--- config.mk ---
export PLATFORM = ihp-sg13g2
export DESIGN_NAME = logic_accum_flat
export DESIGN_NICKNAME = d
export VERILOG_FILES = /design/src/rtl/logic_accum_if.sv /design/src/rtl/logic_accum.sv /design/src/flat_wrapper.sv
export SDC_FILE = /design/constraint.sdc
export NUM_CORES = 1
export LEC_CHECK = 0
export BUFFER_PORTS_ARGS = -buffer_cell sg13g2_buf_4
export CAP_MARGIN = 30
export CORE_MARGIN = 35
export CORE_UTILIZATION = 50
export DETAILED_ROUTE_END_ITERATION = 8
export PLACE_DENSITY = 0.85
export SLEW_MARGIN = 20
export SYNTH_ARGS = -nofsm -noshare
export SYNTH_HDL_FRONTEND = slang
export SYNTH_SLANG_ARGS = --single-unit
--- constraint.sdc ---
create_clock -name clk -period 1 [get_ports clk]
set_clock_uncertainty 0.05 [all_clocks]
set_input_delay 0 -clock clk [delete_from_list [all_inputs] [get_ports clk]]
set_output_delay 0 -clock clk [all_outputs]
set_load 0.01 [all_outputs]
--- src/rtl/logic_accum_if.sv ---
`default_nettype none
// ============================================================================
// Module   : logic_accum_if
// Purpose  : Bundles the operand stream (op, in_valid/in_ready, in_data,
//            in_last) and the result stream (out_valid/out_ready, out_data,
//            out_count, out_overflow) of logic_accum.
// Modports : master - producer/consumer side (drives operands and out_ready)
//            slave  - accumulator side (drives in_ready and the result)
// Revision : 1.0 - initial release
// ============================================================================
interface logic_accum_if #(
    parameter int WIDTH = 8,
    parameter int CNT_W = 8
);
    logic [1:0]       op;
    logic             in_valid;
    logic             in_ready;
    logic [WIDTH-1:0] in_data;
    logic             in_last;
    logic             out_valid;
    logic             out_ready;
    logic [WIDTH-1:0] out_data;
    logic [CNT_W-1:0] out_count;
    logic             out_overflow;

    modport master (
        output op, in_valid, in_data, in_last, out_ready,
        input  in_ready, out_valid, out_data, out_count, out_overflow
    );

    modport slave (
        input  op, in_valid, in_data, in_last, out_ready,
        output in_ready, out_valid, out_data, out_count, out_overflow
    );
endinterface
`default_nettype wire

--- src/rtl/logic_accum.sv ---
`default_nettype none
// ============================================================================
// Module   : logic_accum
// Purpose  : Streaming bitwise accumulator. Folds each packet of WIDTH-bit
//            operands with AND / OR / XOR / NAND (op latched on the first
//            beat), counts beats with a saturating counter and presents one
//            registered result per packet on a valid/ready output.
// Ports    : clk   - rising-edge clock
//            rst_n - asynchronous active-low reset
//            bus   - logic_accum_if.slave (operand and result streams)
// Revision : 1.0 - initial release
// ============================================================================
module logic_accum #(
    parameter int WIDTH = 8,
    parameter int CNT_W = 8
) (
    input  logic          clk,
    input  logic          rst_n,
    logic_accum_if.slave  bus
);

    localparam logic [CNT_W-1:0] C_CNT_MAX = '1;
    localparam logic [CNT_W-1:0] C_CNT_ONE = CNT_W'(1);
    localparam logic [1:0]       C_OP_OR   = 2'b01;
    localparam logic [1:0]       C_OP_XOR  = 2'b10;
    localparam logic [1:0]       C_OP_NAND = 2'b11;

    typedef enum logic [0:0] {
        S_IDLE  = 1'b0,
        S_ACCUM = 1'b1
    } state_t;

    state_t           r_state;
    state_t           w_state_next;

    logic [WIDTH-1:0] r_acc;
    logic [CNT_W-1:0] r_cnt;
    logic             r_ovf;
    logic [1:0]       r_op_q;

    logic             r_out_valid;
    logic [WIDTH-1:0] r_out_data;
    logic [CNT_W-1:0] r_out_count;
    logic             r_out_overflow;

    logic             w_in_ready;
    logic             w_accept;
    logic [1:0]       w_op_eff;
    logic [WIDTH-1:0] w_acc_next;
    logic [CNT_W-1:0] w_cnt_next;
    logic             w_ovf_next;
    logic [WIDTH-1:0] w_result;

    // A beat may enter whenever the output slot is free or being drained
    // this cycle; this gives a combinational out_ready -> in_ready path.
    assign w_in_ready = !r_out_valid || bus.out_ready;
    assign w_accept   = bus.in_valid && w_in_ready;

    // Candidate accumulator values if the current beat is accepted. In IDLE
    // the beat opens a packet, so the live op is used; in ACCUM the op
    // captured at packet start governs the fold.
    always_comb begin
        w_state_next = r_state;
        w_op_eff     = r_op_q;
        w_acc_next   = r_acc;
        w_cnt_next   = r_cnt;
        w_ovf_next   = r_ovf;

        if (r_state == S_IDLE) begin
            w_op_eff   = bus.op;
            w_acc_next = bus.in_data;
            w_cnt_next = C_CNT_ONE;
            w_ovf_next = 1'b0;
        end else begin
            case (r_op_q)
                C_OP_OR:  w_acc_next = r_acc | bus.in_data;
                C_OP_XOR: w_acc_next = r_acc ^ bus.in_data;
                default:  w_acc_next = r_acc & bus.in_data; // AND and NAND
            endcase
            // Saturate the count; remember that an increment was lost.
            w_cnt_next = (r_cnt == C_CNT_MAX) ? r_cnt : (r_cnt + C_CNT_ONE);
            w_ovf_next = r_ovf || (r_cnt == C_CNT_MAX);
        end

        // NAND is an AND fold with the final value inverted.
        w_result = (w_op_eff == C_OP_NAND) ? ~w_acc_next : w_acc_next;

        if (w_accept) begin
            w_state_next = bus.in_last ? S_IDLE : S_ACCUM;
        end
    end

    always_ff @(posedge clk or negedge rst_n) begin
        if (!rst_n) begin
            r_state <= S_IDLE;
        end else begin
            r_state <= w_state_next;
        end
    end

    always_ff @(posedge clk or negedge rst_n) begin
        if (!rst_n) begin
            r_acc  <= '0;
            r_cnt  <= '0;
            r_ovf  <= 1'b0;
            r_op_q <= 2'b00;
        end else if (w_accept) begin
            r_acc  <= w_acc_next;
            r_cnt  <= w_cnt_next;
            r_ovf  <= w_ovf_next;
            r_op_q <= w_op_eff;
        end
    end

    // Output slot: a last beat always (re)loads it, which covers the case of
    // draining the old result and loading a new one in the same cycle.
    always_ff @(posedge clk or negedge rst_n) begin
        if (!rst_n) begin
            r_out_valid    <= 1'b0;
            r_out_data     <= '0;
            r_out_count    <= '0;
            r_out_overflow <= 1'b0;
        end else if (w_accept && bus.in_last) begin
            r_out_valid    <= 1'b1;
            r_out_data     <= w_result;
            r_out_count    <= w_cnt_next;
            r_out_overflow <= w_ovf_next;
        end else if (bus.out_ready) begin
            r_out_valid    <= 1'b0;
        end
    end

    assign bus.in_ready     = w_in_ready;
    assign bus.out_valid    = r_out_valid;
    assign bus.out_data     = r_out_data;
    assign bus.out_count    = r_out_count;
    assign bus.out_overflow = r_out_overflow;

endmodule
`default_nettype wire

--- src/flat_wrapper.sv ---
// flat-port wrapper written by rule: the top's interface ports become plain ports
module logic_accum_flat 
#(
    parameter int WIDTH = 8,
    parameter int CNT_W = 8
)
  (clk, rst_n, bus_op, bus_in_valid, bus_in_data, bus_in_last, bus_out_ready, bus_in_ready, bus_out_valid, bus_out_data, bus_out_count, bus_out_overflow);
  logic_accum_if #(.WIDTH(WIDTH), .CNT_W(CNT_W)) bus_i ();
  input  logic clk;
  input  logic rst_n;
  input wire logic [$bits(bus_i.op)-1:0] bus_op;
  input wire logic [$bits(bus_i.in_valid)-1:0] bus_in_valid;
  input wire logic [$bits(bus_i.in_data)-1:0] bus_in_data;
  input wire logic [$bits(bus_i.in_last)-1:0] bus_in_last;
  input wire logic [$bits(bus_i.out_ready)-1:0] bus_out_ready;
  output wire logic [$bits(bus_i.in_ready)-1:0] bus_in_ready;
  output wire logic [$bits(bus_i.out_valid)-1:0] bus_out_valid;
  output wire logic [$bits(bus_i.out_data)-1:0] bus_out_data;
  output wire logic [$bits(bus_i.out_count)-1:0] bus_out_count;
  output wire logic [$bits(bus_i.out_overflow)-1:0] bus_out_overflow;
  assign bus_i.op = bus_op;
  assign bus_i.in_valid = bus_in_valid;
  assign bus_i.in_data = bus_in_data;
  assign bus_i.in_last = bus_in_last;
  assign bus_i.out_ready = bus_out_ready;
  assign bus_in_ready = bus_i.in_ready;
  assign bus_out_valid = bus_i.out_valid;
  assign bus_out_data = bus_i.out_data;
  assign bus_out_count = bus_i.out_count;
  assign bus_out_overflow = bus_i.out_overflow;
  logic_accum #(.WIDTH(WIDTH), .CNT_W(CNT_W)) u_core (.clk(clk), .rst_n(rst_n), .bus(bus_i));
endmodule
======== Yosys cells after proc, flatten, opt, wreduce, memory -nomap -nowiden ========
Index checks and enable logic that the tools add are counted.
cells by class
  add/subtract/negate cells ............... 1
  equality and inequality tests ........... 4
  multiplexer cells ....................... 10
  bitwise gates (word level) .............. 4
  reduce and logical (&&, ||, !) cells .... 6
operators with widths
  operator                                             number
  2-to-1 mux 8 bit                                     4
  one-hot mux 8 bit (2 select lines)                   1
  adder 8 x 1 -> 8 bit, second input constant          1
  AND 8 bit                                            1
  equality test 8 bit, second input constant           1
  inverter 8 bit                                       1
  bitwise OR 8 bit                                     1
  XOR 8 bit                                            1
  equality test 2 bit, second input constant           2
  2-to-1 mux 1 bit                                     4
  equality test 2 x 1 -> 1 bit, second input constant  1
  logical AND 1 bit                                    2
  logical OR 1 bit                                     2
  2-to-1 mux 2 bit                                     1
  nonzero test 2 bit                                   1
  zero test 1 bit                                      1
storage, ports and cells
  flip-flop bits (word level) ............. 38
  word-level logic and storage cells ...... 34

======== Depth between registers and ports, before layout ========
  word-level depth ........................ 5
  mapped depth ............................ 6
  mapped depth without buffers ............ 5

======== Least setup slack after synthesis ========
No wires, ideal clock.
  kind .................................... register to register
  start point ............................. reg u_core.r_cnt[0]
  end point ............................... reg u_core.r_out_count[0], in the netlist u_core.bus.out_count[0]
  arrival ................................. 0.891 ns
  required time ........................... 0.832 ns
  path slack .............................. -0.059 ns
  stages on the path, launching flop included .. 5
  path buffers ............................ 0
  period minus slack after synthesis ...... 1.059 ns
  path through ............................ dfrbpq_1 -> nand4_1 -> nor3_2 -> nand3b_1 -> mux2_1
between the ends
  word-level cells in the longest chain between the ends .. 3
  elaborated cells on any way between the ends .. 4
  those cells by class .................... 1 x add/sub; 1 x eq/ne; 2 x mux
RTL lines
  what                                                                line                source
  start: declaration                                                  logic_accum.sv:37   logic [CNT_W-1:0] r_cnt;
  start signal: assignment                                            logic_accum.sv:109  r_cnt <= w_cnt_next;
  adder 8 x 1 -> 8 bit / equality test 8 bit (equally long branches)  logic_accum.sv:81   w_cnt_next = (r_cnt == C_CNT_MAX) ? r_cnt : (r_cnt + C_CNT_ONE);
  2-to-1 mux 8 bit (*)                                                logic_accum.sv:81
  2-to-1 mux 8 bit (*)                                                logic_accum.sv:69   if (r_state == S_IDLE) begin
  end signal: assignment                                              logic_accum.sv:126  r_out_count <= w_cnt_next;
  end: declaration                                                    logic_accum.sv:43   logic [CNT_W-1:0] r_out_count;
Every way passes the cells marked *; elsewhere a longest branch is shown, timed or not.
A chain may end at the register's enable or synchronous reset.

======== Final worst setup path ========
  start point ............................. reg u_core.r_state
  end point ............................... reg u_core.r_out_data[2], in the netlist u_core.bus.out_data[2]
between the ends
  word-level cells in the longest chain between the ends .. 3
  elaborated cells on any way between the ends .. 5
  those cells by class .................... 1 x eq/ne; 3 x mux; 1 x bitwise
RTL lines
  what                                                          line                source
  start: declaration                                            logic_accum.sv:33   state_t r_state;
  start signal: assignment                                      logic_accum.sv:97   r_state <= w_state_next;
  2-to-1 mux 2 bit / 2-to-1 mux 8 bit (equally long branches)   logic_accum.sv:69
  equality test 2 bit / inverter 8 bit (equally long branches)  logic_accum.sv:86   w_result = (w_op_eff == C_OP_NAND) ? ~w_acc_next : w_acc_next;
  2-to-1 mux 8 bit (*)                                          logic_accum.sv:86
  end signal: assignment                                        logic_accum.sv:125  r_out_data <= w_result;
  end: declaration                                              logic_accum.sv:42   logic [WIDTH-1:0] r_out_data;
Marks and branches as above.

==> reports/qor.txt <==
IO Count = 34
die footprint = 25,200 um^2
LEAKAGE = 168 nW
synthesis-stage register bit count = 38
area share of the largest cell type after synthesis = 47.2%
status = finished, violations left
# DRC = 0
Top Layer Used = Metal5
largest net degree at the start of global routing = 9
Metal4 routed WL = 642 um
Fillers = 317
DP HPWL = 6.65 mm
Syn Inst Count = 257
total track usage = 4.54%
Clk pin slew, worst setup/hold paths = 0.04 ns
Worst Slack Setup Final = -0.0491 ns
sequential cell area fraction in the yosys report = 47.2%
Max H-tree Level = 3
Die Width = 159 um
Final Instance Area = 5330 um^2
CTS tree = done
data arrival time of the worst path = 1.10 ns
PortBufs = 33
CP required = 1.05 ns
Die H = 159 um
Max Cap Violations = 0
Slew @ Worst Pin = 0.240 ns
DP Worst Slack = -0.0489 ns
Post-Syn Nets = 272
ant diodes = 0
layout cell share with drive strength beyond 1 = 28.7%
Syn Std Cell Area = 3940 um^2
commonest cells after routing, fill and taps aside = 50 x buf_4, 41 x buf_1, 31 x nand2_1
vias in the first global route = 2,124
final setup violation count = 5
Iter 0 DRT Violations = 208
Max Slew Vio Count = 0
startpoint class of the critical path = flip-flop
nets = 372
initial core utilization = 53.7%
Tapcell Cnt = 0
total CTS buffers = 9
unrepaired setup endpoints after global routing = true
final period utilization = 105%
maximum ir drop on the vdd rail = 9.99 mV
first-pass GRT wire length = 13.3 mm
final hold violations = 0
largest cells by area after synthesis = dfrbpq_1 47%, nand2_1 6.3%, a21oi_1 5.7%
Antenna Nets Post-Route = 0
top_reg_cell synth = dfrbpq_1
failing checks = negative setup slack
core area = 7340 um^2
Worst Hold Class = in2reg
setup tns final = -0.127 ns
Bufs on Longest Clock Path = 2
commonest non-fill, non-tap cell in the layout = buf_4
Site Rows = 22
gp weighted congestion = 0.482
largest fanout on the critical path = 8
DRT Wirelength = 9.67 mm
worst slew margin relative to its limit = 90.4%
max-fanout violation count = 0
Metal2 WL = 4.89 mm
WL Metal3 = 4.14 mm
Root Driver = buf_4
Pwr Density = 980 nW/um^2
Yosys cell types = 31
Yosys warnings = 1
Synth Area per Inst = 15.3 um^2
total number of vias = 2,329
Crit. End Element = flip-flop
Tmin final = 1.05 ns
CP Class = reg2reg
Clock Latency Late Sink = 0.23 ns
P&R area growth vs syn = 35.1%
total grt overflow = 0
vias per inst = 6.43
clock sink count = 38
drt wl/cell = 26.7 um
leading area contributor after synthesis = dfrbpq_1
DP Area = 4690 um^2
final core utilization = 72.6%
initial antenna violation count = 0
First-pass DRT Iterations = 4
Max Fclk = 0.953 GHz
## power by group
part / total, mW / internal, mW / switching [mW]
combinational: 1.57 / 0.790 / 0.783
clock: 0.780 / 0.392 / 0.388
sequential: 2.87 / 2.67 / 0.201
## cells in the mapped netlist, types with 3 or more instances
cell,n
buf_2,4
nand3b_1,3
or3_1,8
mux2_1,5
a21oi_1,25
dfrbpq_1,38
buf_1,6
nand2_1,34
o21ai_1,17
nor2_1,13
nand2b_1,11
or4_1,3
a21o_1,8
nand3_1,20
or2_1,6
nor4_1,3
nand4_1,16
inv_1,11
nor3_1,11
## area by class of cell
class,count,area (um^2),share of cell area [%]
clock buffers,14,167,3.13
clock inverters,2,10.9,0.204
inverters,12,68.9,1.29
repair buffers,102,1220,22.9
flip-flops and latches,38,1880,35.2
multi-input cells,194,1990,37.3
## sequential cells by signal, indices dropped and copies added (netlist names)
| signal | flops |
|---|---|
| u_core.r_state | 1 |
| u_core.r_op_q | 2 |
| u_core.bus.out_count | 8 |
| u_core.bus.out_data | 8 |
| u_core.r_cnt | 8 |
| u_core.bus.out_valid | 1 |
| u_core.r_acc | 8 |
| u_core.r_ovf | 1 |
| u_core.bus.out_overflow | 1 |
## critical path, cell delays in order (launching register included)
cell and delay (ns):
dfrbpq_2 0.24, buf_2 0.13, a21oi_1 0.13, nor3_1 0.14
nand4_1 0.16, nand4_1 0.07
## cells by family after synthesis
| group | after synthesis | share of synthesized area [%] |
|---|---|---|
| xor+xnor | 1 | 0.368 |
| flops | 38 | 47.2 |
| compound gates | 52 | 12.9 |
| simple gates | 136 | 32.0 |
| mux | 5 | 2.30 |
| buf+inv | 25 | 5.29 |
## routing by layer
metal | up-vias | GRT usage (%)
Metal1 | 1148 | -
Metal2 | 1072 | 11.2
Metal3 | 107 | 7.38
Metal4 | 2 | 0
Metal5 | - | 0
## metrics by stage
step | power, mW | hold slack [ns] | instances
final | 5.23 | 0.0217 | 362
after detailed placement | 4.23 | 0.158 | 325
after global placement | 4.18 | 0.156 | 325
after floorplan | 3.58 | 0.0470 | 257
after global routing | 5.47 | 0.0118 | 362
after CTS | 5.03 | 0.0176 | 347
## worst paths after layout
path                                                startpoint                                  end  slack (ns)  depth (start not counted)
hold reg to reg            u_core.bus.out_overflow$_DFFE_PN0P_  u_core.bus.out_overflow$_DFFE_PN0P_        0.24                          2
setup reg to reg                    u_core.r_state$_DFFE_PN0P_   u_core.bus.out_data[2]$_DFFE_PN0P_       -0.05                          5
setup / recovery                    u_core.r_state$_DFFE_PN0P_   u_core.bus.out_data[2]$_DFFE_PN0P_       -0.05                          5
min in group asynchronous                                rst_n          u_core.r_acc[1]$_DFFE_PN0P_        0.29                          2
hold / removal                                  bus_in_data[1]          u_core.r_acc[1]$_DFFE_PN0P_        0.02                          4
max in group asynchronous                                rst_n  u_core.bus.out_count[3]$_DFFE_PN0P_        0.28                          4
## repair_timing
item                                    CTS  global route
gates resized for setup                   8            43
hold endpoints to repair                  5             1
hold buffers                              4             1
endpoints found under the setup margin   16            35
setup buffers                             2            14
gates cloned                              0             0
pin swaps                                 0            32
Power figures use the tool's default switching activity.
